[src/rtl/uart_word_tx.sv]
// Word-to-byte serializer for the UART debug link: FIFO-buffered words sent LSB byte first.
// Optional trailing XOR checksum byte per word when UART_WORD_TX_CHECKSUM_EN is defined.
module uart_word_tx #(
    parameter int NB_WORD = 32,
    parameter int NB_BYTE = 8,
    parameter int DEPTH   = 4
) (
    input  logic                       i_clock,
    input  logic                       i_reset,
    input  logic [NB_WORD-1:0]         i_word,
    input  logic                       i_word_valid,
    output logic                       o_word_ready,
    output logic [NB_BYTE-1:0]         o_tx_data,
    output logic                       o_tx_start,
    input  logic                       i_tx_done_pulse,
    output logic                       o_busy,
    output logic [$clog2(DEPTH+1)-1:0] o_fifo_count
);

    localparam int NB_CNT  = $clog2(DEPTH + 1);
    localparam int NB_PTR  = $clog2(DEPTH);
    localparam int N_BYTES = NB_WORD / NB_BYTE;
    localparam int NB_BCNT = (N_BYTES > 1) ? $clog2(N_BYTES) : 1;

`ifdef UART_WORD_TX_CHECKSUM_EN
    typedef enum logic [1:0] {IDLE, SEND, WAIT, CHK} state_t;
`else
    typedef enum logic [1:0] {IDLE, SEND, WAIT} state_t;
`endif

    state_t               state, state_nxt;
    logic [NB_WORD-1:0]   mem [DEPTH];
    logic [NB_PTR-1:0]    wr_ptr, rd_ptr;
    logic [NB_CNT-1:0]    count;
    logic                 push, pop;
    logic [NB_WORD-1:0]   shift, shift_nxt;
    logic [NB_BCNT-1:0]   bcnt, bcnt_nxt;
    logic [NB_BYTE-1:0]   data_nxt;
    logic                 start_nxt;
`ifdef UART_WORD_TX_CHECKSUM_EN
    logic [NB_BYTE-1:0]   csum, csum_nxt;
    logic                 chk_sent, chk_sent_nxt;

    function automatic logic [NB_BYTE-1:0] xor_bytes(input logic [NB_WORD-1:0] w);
        logic [NB_BYTE-1:0] x;
        x = '0;
        for (int i = 0; i < N_BYTES; i++) x ^= w[i*NB_BYTE +: NB_BYTE];
        return x;
    endfunction
`endif

    // Ready comes from the registered count only, so a full FIFO refuses a push even while popping.
    assign o_word_ready = (count < NB_CNT'(DEPTH));
    assign push         = i_word_valid && o_word_ready;
    assign o_fifo_count = count;
    assign o_busy       = (state != IDLE) || (count != '0);

    // NOTE: storage has no reset; only pointers and count define what is valid.
    always_ff @(posedge i_clock) begin
        if (push) mem[wr_ptr] <= i_word;
    end

    // NOTE: sequential state uses non-blocking assignments so all registers update together.
    always_ff @(posedge i_clock or negedge i_reset) begin
        if (!i_reset) begin
            wr_ptr <= '0;
            rd_ptr <= '0;
            count  <= '0;
        end else begin
            if (push) wr_ptr <= wr_ptr + NB_PTR'(1);
            if (pop)  rd_ptr <= rd_ptr + NB_PTR'(1);
            case ({push, pop})
                2'b10:   count <= count + NB_CNT'(1);
                2'b01:   count <= count - NB_CNT'(1);
                default: count <= count;
            endcase
        end
    end

    always_ff @(posedge i_clock or negedge i_reset) begin
        if (!i_reset) begin
            state      <= IDLE;
            shift      <= '0;
            bcnt       <= '0;
            o_tx_data  <= '0;
            o_tx_start <= 1'b0;
`ifdef UART_WORD_TX_CHECKSUM_EN
            csum       <= '0;
            chk_sent   <= 1'b0;
`endif
        end else begin
            state      <= state_nxt;
            shift      <= shift_nxt;
            bcnt       <= bcnt_nxt;
            o_tx_data  <= data_nxt;
            o_tx_start <= start_nxt;
`ifdef UART_WORD_TX_CHECKSUM_EN
            csum       <= csum_nxt;
            chk_sent   <= chk_sent_nxt;
`endif
        end
    end

    // NOTE: every signal gets a default before the case so no path can infer a latch.
    always_comb begin
        state_nxt = state;
        shift_nxt = shift;
        bcnt_nxt  = bcnt;
        data_nxt  = o_tx_data;
        start_nxt = 1'b0;
        pop       = 1'b0;
`ifdef UART_WORD_TX_CHECKSUM_EN
        csum_nxt     = csum;
        chk_sent_nxt = chk_sent;
`endif
        case (state)
            IDLE: begin
                if (count != '0) begin
                    pop       = 1'b1;
                    shift_nxt = mem[rd_ptr];
                    bcnt_nxt  = NB_BCNT'(N_BYTES - 1);
`ifdef UART_WORD_TX_CHECKSUM_EN
                    csum_nxt     = xor_bytes(mem[rd_ptr]);
                    chk_sent_nxt = 1'b0;
`endif
                    state_nxt = SEND;
                end
            end
            SEND: begin
                data_nxt  = shift[NB_BYTE-1:0];
                start_nxt = 1'b1;
                state_nxt = WAIT;
            end
            WAIT: begin
                if (i_tx_done_pulse) begin
                    if (bcnt == '0) begin
`ifdef UART_WORD_TX_CHECKSUM_EN
                        state_nxt = chk_sent ? IDLE : CHK;
`else
                        state_nxt = IDLE;
`endif
                    end else begin
                        shift_nxt = shift >> NB_BYTE;
                        bcnt_nxt  = bcnt - NB_BCNT'(1);
                        state_nxt = SEND;
                    end
                end
            end
`ifdef UART_WORD_TX_CHECKSUM_EN
            CHK: begin
                data_nxt     = csum;
                start_nxt    = 1'b1;
                chk_sent_nxt = 1'b1;
                state_nxt    = WAIT;
            end
`endif
            default: state_nxt = IDLE;
        endcase
    end

endmodule
[config.mk]
export PLATFORM = ihp-sg13g2
export DESIGN_NAME = uart_word_tx
export DESIGN_NICKNAME = d
export VERILOG_FILES = /design/src/rtl/uart_word_tx.sv
export SDC_FILE = /design/constraint.sdc
export NUM_CORES = 1
export LEC_CHECK = 0
export BUFFER_PORTS_ARGS = -buffer_cell sg13g2_buf_2
export CAP_MARGIN = 10
export CORE_ASPECT_RATIO = 0.8
export CORE_UTILIZATION = 38
export CTS_CLUSTER_SIZE = 5
export DETAILED_ROUTE_END_ITERATION = 8
export PLACE_DENSITY = 0.52
export SYNTH_ARGS = -nofsm -noshare
export SYNTH_HDL_FRONTEND = slang
export SYNTH_SLANG_ARGS = --single-unit
[constraint.sdc]
create_clock -name i_clock -period 2.35 [get_ports i_clock]
set_input_delay 0.1175 -clock i_clock [delete_from_list [all_inputs] [get_ports i_clock]]
set_output_delay 0.1175 -clock i_clock [all_outputs]
set_load 0.1 [all_outputs]
[ihp-sg13g2_excerpts/config.mk]
# Excerpt of ihp-sg13g2/config.mk
# The design's config.mk overrides what is set with ?=.
export DONT_USE_CELLS += \
sg13g2_lgcp_1 \
sg13g2_sighold \
sg13g2_slgcp_1 \
sg13g2_dfrbp_2
export IO_PLACER_V ?= Metal2
export IO_PLACER_H ?= Metal3
export MIN_ROUTING_LAYER    ?= Metal2
export MAX_ROUTING_LAYER    ?= Metal5
[ihp-sg13g2_excerpts/tech.lef]
# Excerpt of ihp-sg13g2/lef/sg13g2_tech.lef
LAYER Metal1
  TYPE ROUTING ;
  DIRECTION HORIZONTAL ;
  PITCH 0.42 ;
  WIDTH 0.16 ;
END Metal1
LAYER Metal2
  TYPE ROUTING ;
  DIRECTION VERTICAL ;
  PITCH 0.48 ;
  WIDTH 0.20 ;
END Metal2
LAYER Metal3
  TYPE ROUTING ;
  DIRECTION HORIZONTAL ;
  PITCH 0.42 ;
  WIDTH 0.20 ;
END Metal3
LAYER Metal4
  TYPE ROUTING ;
  DIRECTION VERTICAL ;
  PITCH 0.48 ;
  WIDTH 0.20 ;
END Metal4
LAYER Metal5
  TYPE ROUTING ;
  DIRECTION HORIZONTAL ;
  PITCH 0.42 ;
  WIDTH 0.20 ;
END Metal5
# Excerpt of ihp-sg13g2/lef/sg13g2_stdcell.lef
SITE CoreSite
  CLASS CORE ;
  SIZE 0.48 BY 3.78 ;
END CoreSite
[ihp-sg13g2_excerpts/setRC.tcl]
# Excerpt of ihp-sg13g2/setRC.tcl
# kohm/um and pF/um, for estimates until the routed wires are extracted.
set_layer_rc -layer Metal2 -resistance 2.53519E-03 -capacitance 1.69121E-04
set_layer_rc -layer Metal3 -resistance 1.54329E-03 -capacitance 1.82832E-04
set_layer_rc -layer Metal4 -resistance 6.31424E-04 -capacitance 1.66454E-04
set_layer_rc -layer Metal5 -resistance 6.84051E-04 -capacitance 8.57431E-05
set_wire_rc -signal -resistance 2.07259E-03 -capacitance 1.73072E-04
set_wire_rc -clock -resistance 2.48603E-03 -capacitance 1.44812E-04
[ihp-sg13g2_excerpts/cells.lib]
/* Parts of the Liberty data used for synthesis and timing (excerpt, values as in the source).
   Cells: for some kinds of gate, the type with the most total area after synthesis of the first
   run. Some cells of the worst setup path after synthesis of the first run are included. Delay
   tables are given for some arcs of that path, cut to the rows and columns near its slews and
   loads. Of an arc's conditions, only those that set its delay on the path are kept. Other cells,
   attributes and tables are omitted. */
/* ihp-sg13g2/lib/sg13g2_stdcell_typ_1p20V_25C.lib */
library (sg13g2_stdcell_typ_1p20V_25C) {
  delay_model : table_lookup;
  capacitive_load_unit (1,pf);
  leakage_power_unit : "1pW";
  time_unit : "1ns";
  voltage_unit : "1V";
  nom_temperature : 25;
  nom_voltage : 1.2;
  operating_conditions (sg13g2_stdcell_typ_1p20V_25C) {
    process : 1;
    temperature : 25;
    voltage : 1.2;
  }
  lu_table_template (TIMING_DELAY_7x7ds1) {
    variable_1 : input_net_transition;
    variable_2 : total_output_net_capacitance;
  }
  cell (sg13g2_buf_4) {
    area : 14.5152;
    pin (X) {
      direction : "output";
      function : "A";
      timing () {
        related_pin : "A";
        timing_sense : positive_unate;
        timing_type : combinational;
        cell_rise (TIMING_DELAY_7x7ds1) {
          index_1 ("0.0186, 0.0966");
          index_2 ("0.001, 0.0936");
          values ( \
            "0.0708627, 0.146472", \
            "0.112562, 0.189354" \
          );
        }
      }
    }
    pin (A) {
      direction : "input";
      capacitance : 0.00370215;
    }
  }
  cell (sg13g2_dfrbpq_1) {
    area : 48.9888;
    cell_leakage_power : 510.516;
    pin (Q) {
      direction : "output";
      function : "IQ";
      timing () {
        related_pin : "CLK";
        timing_sense : non_unate;
        timing_type : rising_edge;
        cell_rise (TIMING_DELAY_7x7ds1) {
          index_1 ("0.0186, 0.0966");
          index_2 ("0.0648, 0.108, 0.18");
          values ( \
            "0.336742, 0.456284, 0.655461", \
            "0.374646, 0.494267, 0.693571" \
          );
        }
      }
    }
    pin (CLK) {
      direction : "input";
      capacitance : 0.00276968;
    }
    pin (D) {
      direction : "input";
      capacitance : 0.00141962;
    }
    pin (RESET_B) {
      direction : "input";
      capacitance : 0.00508666;
    }
    ff (IQ,IQN) {
      clear : "RESET_B'";
      clocked_on : "CLK";
      next_state : "D";
    }
  }
  cell (sg13g2_mux2_1) {
    area : 18.144;
    cell_leakage_power : 246.339;
    pin (X) {
      direction : "output";
      function : "(!S*A0)+(S*A1)";
      timing () {
        related_pin : "S";
        timing_sense : negative_unate;
        timing_type : combinational;
        when : "(A0 * !A1)";
        cell_fall (TIMING_DELAY_7x7ds1) {
          index_1 ("0.0186, 0.0966");
          index_2 ("0.001, 0.0234, 0.039");
          values ( \
            "0.138607, 0.204684, 0.240811", \
            "0.171992, 0.237997, 0.274246" \
          );
        }
      }
    }
    pin (A0) {
      direction : "input";
      capacitance : 0.00278055;
    }
    pin (A1) {
      direction : "input";
      capacitance : 0.00288461;
    }
    pin (S) {
      direction : "input";
      capacitance : 0.00505031;
    }
  }
  cell (sg13g2_nand3_1) {
    area : 9.072;
    cell_leakage_power : 87.1848;
    pin (Y) {
      direction : "output";
      function : "!(A*B*C)";
    }
    pin (A) {
      direction : "input";
      capacitance : 0.00287977;
    }
    pin (B) {
      direction : "input";
      capacitance : 0.00300949;
    }
    pin (C) {
      direction : "input";
      capacitance : 0.00297917;
    }
  }
  cell (sg13g2_nor2b_1) {
    area : 9.072;
    pin (Y) {
      direction : "output";
      function : "!(A+!B_N)";
      timing () {
        related_pin : "B_N";
        timing_sense : positive_unate;
        timing_type : combinational;
        cell_fall (TIMING_DELAY_7x7ds1) {
          index_1 ("0.0966, 0.174");
          index_2 ("0.001, 0.0234, 0.039");
          values ( \
            "0.0923238, 0.147495, 0.182569", \
            "0.113054, 0.169206, 0.204346" \
          );
        }
      }
    }
    pin (A) {
      direction : "input";
      capacitance : 0.00292348;
    }
    pin (B_N) {
      direction : "input";
      capacitance : 0.00226593;
    }
  }
}
== The excerpt's cells in the synthesized netlist of the first run ==
{| class="wikitable"
|+ Cells by type
! cell !! number !! total area (µm²)
|-
| dfrbpq_1 || 180 || 8818.0
|-
| mux2_1 || 205 || 3719.5
|-
| nand3_1 || 49 || 444.5
|-
| buf_4 || 5 || 72.6
|-
| nor2b_1 || 3 || 27.2
|-
| types not in the excerpt (23) || 160 || 1952.3
|-
| total || 602 || 15034.1
|}

== Slew, load and delay along the worst setup path after synthesis of the first run ==
Ideal clock, no wire load.

* Path type: register to register
* Clock arrival at the launching flip-flop: 0.0000 ns

{| class="wikitable"
|+ Arcs
! cell !! pins !! transitions !! slew at the input (ns) !! fanout !! load capacitance (pF) !! arc delay (ns) !! output arrival (ns)
|-
| dfrbpq_1 || CLK to Q || rise to rise || 0.0000 || 2 || 0.1027 || 0.4325 || 0.4325
|-
| buf_2 || A to X || rise to rise || 0.4209 || 6 || 0.0233 || 0.2059 || 0.6383
|-
| nor3_2 || C to Y || rise to fall || 0.0706 || 4 || 0.0108 || 0.0511 || 0.6894
|-
| nor2b_1 || B_N to Y || fall to fall || 0.1062 || 1 || 0.0028 || 0.0994 || 0.7888
|-
| nor3_1 || C to Y || fall to rise || 0.0257 || 1 || 0.0039 || 0.0829 || 0.8718
|-
| buf_4 || A to X || rise to rise || 0.0896 || 7 || 0.0368 || 0.1385 || 1.0103
|-
| buf_4 || A to X || rise to rise || 0.0552 || 10 || 0.0510 || 0.1316 || 1.1418
|-
| mux2_1 || S to X || rise to fall || 0.0674 || 1 || 0.0014 || 0.1608 || 1.3026
|}

* Arrival time: 1.3026 ns
* Data required time: 2.2281 ns
* Setup slack: 0.9255 ns

==> results of run 1 <==
-- registers in the layout (all words and copies together) (netlist names) --
name          cells
mem             128
shift            32
o_tx_data         8
o_fifo_count      3
bcnt              2
rd_ptr            2
state             2
wr_ptr            2
o_tx_start        1
-- kinds of logic (layout without fill, tap and decap cells) --
group | after synthesis | after routing | synth area share, %
simple gates | 128 | 128 | 8.038
buf+inv | 54 | 222 | 4.369
compound gates | 15 | 15 | 0.9170
xor+xnor | 7 | 7 | 0.6758
mux | 217 | 217 | 27.30
other cells | 1 | 128 | 0.04827
flops | 180 | 180 | 58.65
-- area by class of cell --
cell class | instances | area [sq um] | share of cell area (%)
Clock buffer | 49 | 1504 | 8.151
Clock inverter | 12 | 65.32 | 0.3540
Inverter | 12 | 70.76 | 0.3835
Multi-Input combinational cell | 367 | 5552 | 30.09
Sequential cell | 180 | 8818 | 47.79
Tie cell | 128 | 929.0 | 5.034
Timing Repair Buffer | 149 | 1513 | 8.201
-- metal layers --
layer / GRT usage, % / wire length [um] / vias up
Metal1: - / - / 2740
Metal2: 14.51 / 13420 / 2193
Metal3: 10.41 / 11350 / 8
Metal4: 0.01580 / 89 / 0
Metal5: 0 / 0 / -
-- power groups by stage --
stage / Clock [W] / Sequential (W) / Combinational, W
2_1_floorplan: 0 / 0.00675 / 0.00260
3_3_place_gp: 0 / 0.00667 / 0.00337
3_5_place_dp: 0 / 0.00672 / 0.00340
4_1_cts: 0.00306 / 0.00668 / 0.00346
5_1_grt: 0.00321 / 0.00679 / 0.00372
6_report: 0.00302 / 0.00666 / 0.00339
-- synth_stat cells --
cell      number  area share [%]
o21ai_1       12            0.72
mux2_1       205              25
buf_4          5            0.48
mux4_1         8             2.0
nor2b_2        1           0.084
mux2_2         4            0.53
inv_4          1           0.072
nor3_1         1           0.060
nor2_1         4            0.19
buf_1         14            0.68
tiehi          1           0.048
nor3_2         3            0.33
buf_8         14             2.2
nand2_2        1           0.072
nand3_1       49             3.0
nand2b_1       4            0.24
nand3b_1      24             2.0
xor2_1         2            0.19
buf_2          9            0.54
a22oi_1        1           0.072
nand2_1       35             1.7
nor2b_1        3            0.18
inv_1         11            0.40
xnor2_1        5            0.48
dfrbpq_1     180              59
and2_1         1           0.060
a21oi_1        2            0.12
nor2_2         2            0.14
-- stage by stage --
step | setup slack [ns] | total power (W)
3_5_place_dp | 0.7008 | 0.01012
4_1_cts | 0.6700 | 0.01321
6_report | 0.7119 | 0.01307
2_1_floorplan | 0.9255 | 0.009349
5_1_grt | 0.5258 | 0.01371
3_3_place_gp | 0.7206 | 0.01004
-- critical path: cells and delay by family, from the launching register on --
family	cells	cell delay, ns
AND/OR/NAND/NOR	2	0.54
buffers and inverters	3	0.53
flip-flops	1	0.22
multiplexers	1	0.22
-- worst max path at each step --
| stage | end | slack, ns | depth (start not counted) |
|---|---|---|---|
| after floorplan | shift[0] | 0.93 | 7 |
| after global placement | mem[0][13] | 0.72 | 6 |
| after detailed placement | mem[2][13] | 0.70 | 6 |
| after CTS | mem[0][14] | 0.67 | 6 |
| after global routing | mem[2][14] | 0.53 | 6 |
| final | mem[0][14] | 0.71 | 6 |
-- repair_timing --
action                    4_1_cts  5_1_grt
hold endpoints to repair      130        3
setup buffers                   0        0
hold buffers                   34        1
==> flow_summary.toml, run 1 <==
[power]
p_int_w = 0.01008
p_leak_nw = 1388
power.switching_w = 0.002989
combPwrFrac_pct = 25.9
ir_drop_uv = 11530
p_sw_share_pct = 22.87
powerDensity_mw_per_mm2 = 708.4
pwr-share-clk_pct = 23.1
seqPwrFrac_pct = 51.0

[place]
numPortBuffers = 49
place_area_sq_mm = 0.01631
placedCellCount = 801
gp_congestion = 0.4579
dp_hpwl_mm = 18.52

[global_routing]
antenna_found_initial = 0
grt_max_degree = 17
grt_pass1_wl_mm = 38.80
grt_use_total_pct = 6.145
grt_pass1_vias = 5581
grt_overflow = 0

[worst_setup_path]
worstPathCellList = "nor2b_2, inv_4, nor3_2, buf_1, buf_1, mux2_1"
crit_start = "o_fifo_count[2]"
cp_common_cell = "buf_1"
worstPathRequired_ns = 2.60
slowest_delay_ns = 0.35
crit_path_top_delay_cell = "nor3_2"
reg2reg_slack_ns = 0.71
end_kind = "flip-flop"
reg2reg_from = "o_fifo_count[2]"
cp_data_arrival_time_ns = 1.89
cp_max_fo = 8
critPathLaunchType = "flip-flop"
timing.rr.end = "mem[0][14]"
reg2reg_depth = 6
path_class = "reg2reg"

[timing]
fmax_ghz = 0.6104
drv_fanout = 1
tightest_slew_ns = 0.5986
relSlewSlack_pct = 76.13
timing.hold.ws_ns = 0.2996
hold_violations = 0
timing.final.crit_share_pct = 69.71
rsz0062_at_grt = "no"
finalSetupViolCount = 0
setup_tns_ns = 0
drv_slew = 0
fin_crit_ns = 1.638
fin_worst_skew_ns = 0.02290

[yosys]
synth_cells = 602
ys_seq_elements = 180
postSynthAreaPerCell_sq_um = 24.97
yosys.cell_types.count = 28
syn-cell-area_sq_mm = 0.01503
synth_seq_area_share_pct = 58.65
yosysWarningCount = 1

[layout]
layout_commonest_cell = "mux2_1"
fillCellCount = 2140
final_nets = 923
area_growth_syn_to_layout_pct = 22.74
final_area_sq_mm = 0.01845
fin_util_pct = 47.85
final_cell_mix = "mux2_1 (205), dfrbpq_1 (180), tiehi (128)"
diodes = 0
fin_cells = 897
drive_above_1_share_pct = 13.49

[drt]
dr.pass1.iters = 4
drc = 0
antenna_left = 0
vias_per_cell = 5.508
wire_per_inst_um = 27.71
num_vias = 4941
wl_mm = 24.86
drt_iter0_drc = 137

[floorplanning]
dieArea_sq_mm = 0.05480
die_height_um = 212.9
io-pin-count = 50
dieWidth_um = 257.4
tap_cells = 0
start_util_pct = 38.99
coreArea_sq_mm = 0.03856
core.rowCount = 46

[worst_hold_path]
min_to = "state[1]"
hp-class = "in2reg"
hp-start = "i_tx_done_pulse"
min_path_cells = 3

[clock_tree]
clkTransAtPathRegs_ns = 0.03
clk_root_buffer_cell = "buf_8"
tritoncts_num_sinks = 180
cts_buffer_depth = 3
htree_levels = 5
cts_tree = "done"
post_cts_resized = 0
clk_latency_ns = 0.39
numCtsBuffers = 49

[status]
status = "complete, but fails checks"
violations = "fanout limit"

[job]
max_cap_violations = 0
Power figures use the tool's default switching activity.
==> run 2: changes to the inputs <==
--- a/config.mk
+++ b/config.mk
@@ -5,13 +5,14 @@
 export SDC_FILE = /design/constraint.sdc
 export NUM_CORES = 1
 export LEC_CHECK = 0
+export ABC_AREA = 1
 export BUFFER_PORTS_ARGS = -buffer_cell sg13g2_buf_2
 export CAP_MARGIN = 10
 export CORE_ASPECT_RATIO = 0.8
 export CORE_UTILIZATION = 38
 export CTS_CLUSTER_SIZE = 5
 export DETAILED_ROUTE_END_ITERATION = 8
-export PLACE_DENSITY = 0.52
+export PLACE_DENSITY = 0.51
 export SYNTH_ARGS = -nofsm -noshare
 export SYNTH_HDL_FRONTEND = slang
 export SYNTH_SLANG_ARGS = --single-unit
==> constraint.sdc (replaced) <==
create_clock -name i_clock -period 1.55 [get_ports i_clock]
set_input_delay 0.0775 -clock i_clock [delete_from_list [all_inputs] [get_ports i_clock]]
set_output_delay 0.0775 -clock i_clock [all_outputs]
set_load 0.1 [all_outputs]
==> run 2 against run 1 <==
Effect of this change:
- the flow still finishes with violations (fanout limit)
- synthesized cell count grew 78%
- sequential power up 50%
- sequential cell count stayed put
- via count rose by 42%
- critical path depth is 2 higher
- area after synthesis up 7.0%
- global-route usage up 0.60 points
- highest routed layer unchanged
==> flow_summary.toml, run 2 <==
[power]
p_int_w = 0.01488
p_sw_share_pct = 28.96
seqPwrFrac_pct = 47.8
pwr-share-clk_pct = 22.1
powerDensity_mw_per_mm2 = 1060
combPwrFrac_pct = 30.1
power.switching_w = 0.006065
p_leak_nw = 1460
ir_drop_uv = 17240

[timing]
drv_fanout = 1
hold_violations = 0
drv_slew = 0
setup_tns_ns = 0
fin_crit_ns = 1.360
timing.final.crit_share_pct = 87.75
rsz0062_at_grt = "no"
fmax_ghz = 0.7353
finalSetupViolCount = 0
fin_worst_skew_ns = 0.006438
relSlewSlack_pct = 88.38
tightest_slew_ns = 0.2913

[worst_setup_path]
worstPathRequired_ns = 1.78
path_buf_inv = 4
cp_data_arrival_time_ns = 1.59
worstPathCellList = "buf_2, buf_4, buf_2, buf_1, a21oi_1, o21ai_1, nand3_1, o21ai_1"
reg2reg_from = "rd_ptr[0]"
cp_max_fo = 8
end_kind = "flip-flop"
timing.rr.end = "shift[30]"
path_class = "reg2reg"
reg2reg_depth = 8
reg2reg_slack_ns = 0.19
slowest_delay_ns = 0.27
crit_path_top_delay_cell = "dfrbpq_1"
path_delay_family = "buffers and inverters"
critPathLaunchType = "flip-flop"

[layout]
final_nets = 1421
top_regs = "mem (128), shift (32), o_tx_data (8)"
drive_above_1_share_pct = 10.04
area_growth_syn_to_layout_pct = 22.79
diodes = 0
fin_cells = 1395
layout_commonest_cell = "nand2_1"
largest_reg_flops = 128
final_cell_mix = "nand2_1 (285), dfrbpq_1 (180), o21ai_1 (156)"
largest_register = "mem"

[worst_hold_path]
min_to = "mem[1][2]"
min_path_cells = 2
hp-start = "mem[1][2]"
hp-class = "reg2reg"

[floorplanning]
core.rowCount = 48
coreArea_sq_mm = 0.04163
io-pin-count = 50
tap_cells = 0
dieArea_sq_mm = 0.05807
dieWidth_um = 265.1
die_height_um = 219.1
start_util_pct = 38.65

[clock_tree]
numCtsBuffers = 49
htree_levels = 5
clk_latency_ns = 0.37
tritoncts_num_sinks = 180
cts_tree = "done"
clk_root_buffer_cell = "buf_8"
cts_buffer_depth = 3
clkTransAtPathRegs_ns = 0.03

[drt]
antenna_left = 0
wl_metal4_um = 218
num_vias = 7035
top_layer = "Metal4"
wl_mm = 28.86
metal2Wirelength_mm = 15.40
drt_iter0_drc = 254
wl_metal3_mm = 13.25
drc = 0
vias_per_cell = 5.043
wire_per_inst_um = 20.69
dr.pass1.iters = 4

[yosys]
ys_top_cells_by_area = "dfrbpq_1 (55%), nand2_1 (13%), o21ai_1 (8.8%), inv_1 (4.0%), nand3_1 (3.5%)"
synth_most_common_cell = "nand2_1"
syn-cell-area_sq_mm = 0.01609
postSynthAreaPerCell_sq_um = 15.01
yosysTopAreaCell = "dfrbpq_1"
ys_seq_elements = 180
synth_top_area_share_pct = 54.80
ys_top_cells_by_count = "nand2_1 (285), dfrbpq_1 (180), o21ai_1 (156)"
synth_seq_area_share_pct = 54.80
synth_cells = 1072
yosysWarningCount = 1
yosys.cell_types.count = 25
synth-main-ff-cell = "dfrbpq_1"

[place]
placedCellCount = 1299
numPortBuffers = 49
dp_hpwl_mm = 21.19
gp_congestion = 0.4536

[global_routing]
grt_use_total_pct = 6.750
grt_pass1_vias = 7537
grt_overflow = 0
antenna_found_initial = 0
grt_max_degree = 17
grt_pass1_wl_mm = 46.34

[status]
violations = "fanout limit"
status = "complete, but fails checks"

[job]
max_cap_violations = 0
## run 2: final cells by class
cell class / count / area, sq um
clock buffers: 49 / 1504
clock inverters: 12 / 65.32
fillers: 2566 / 21870
inverters: 126 / 705.8
multi-input cells: 699 / 5793
flip-flops and latches: 180 / 8818
tie cells: 128 / 929.0
repair buffers: 201 / 1943
## run 2: layer usage
metal | up-vias | track usage [%]
Metal1 | 3991 | -
Metal3 | 41 | 11.62
Metal5 | - | 0
Metal2 | 3003 | 15.72
Metal4 | 0 | 0
## run 2: power groups by stage
stage | registers [W] | logic, W | clock network (W)
6_report | 0.0100 | 0.00631 | 0.00462
5_1_grt | 0.0102 | 0.00721 | 0.00490
4_1_cts | 0.0100 | 0.00641 | 0.00469
3_5_place_dp | 0.0101 | 0.00630 | 0
3_3_place_gp | 0.0101 | 0.00626 | 0
2_1_floorplan | 0.0103 | 0.00451 | 0
## run 2: worst max path at each step
stage / from / endpoint / cells past startpoint
3_3_place_gp: rd_ptr[0] / shift[8] / 8
6_report: rd_ptr[0] / shift[30] / 8
5_1_grt: rd_ptr[0] / shift[30] / 8
4_1_cts: rd_ptr[0] / shift[30] / 8
3_5_place_dp: rd_ptr[0] / shift[30] / 8
2_1_floorplan: o_fifo_count[2] / shift[1] / 10
## run 2: tightest hold or removal path, delay by kind of cell (launching register included)
family / cells / cell delay (ns)
AO/OA/AOI/OAI: 1 / 0.04
flip-flops: 1 / 0.17
AND/OR/NAND/NOR: 1 / 0.04
## run 2: logic make-up after synthesis
| kind of cell | count (synthesis) | share of synthesized area, % |
|---|---|---|
| xor gates and xnor gates | 4 | 0.3608 |
| AOI/OAI and AO/OA | 182 | 10.33 |
| muxes | 1 | 0.1128 |
| and+or+nand+nor | 512 | 25.20 |
| buffers and inverters | 192 | 9.155 |
| DFF | 180 | 54.80 |
| other | 1 | 0.04510 |
## run 2: stage by stage
| stage | area [sq um] | worst slack (ns) | util [%] | power, W | hold slack (ns) |
|---|---|---|---|---|---|
| after floorplan | 17020 | 0.07691 | - | 0.01482 | 0.1745 |
| after global placement | 17610 | 0.3041 | 42.30 | 0.01633 | 0.2765 |
| after detailed placement | 17620 | 0.1453 | 42.32 | 0.01638 | 0.2787 |
| after CTS | 19760 | 0.08366 | 47.46 | 0.02114 | 0.2781 |
| after global routing | 19760 | 0.05054 | 47.46 | 0.02231 | 0.2884 |
| final | 19760 | 0.1899 | 47.46 | 0.02094 | 0.2846 |
## run 2: what timing repair did
| item | 4_1_cts | 5_1_grt |
|---|---|---|
| endpoints found under the setup margin | 0 | 2 |
| setup buffers | 0 | 0 |
| endpoints found under the hold margin | 136 | 0 |
| hold buffers | 35 | 0 |
| resized for setup | 0 | 1 |
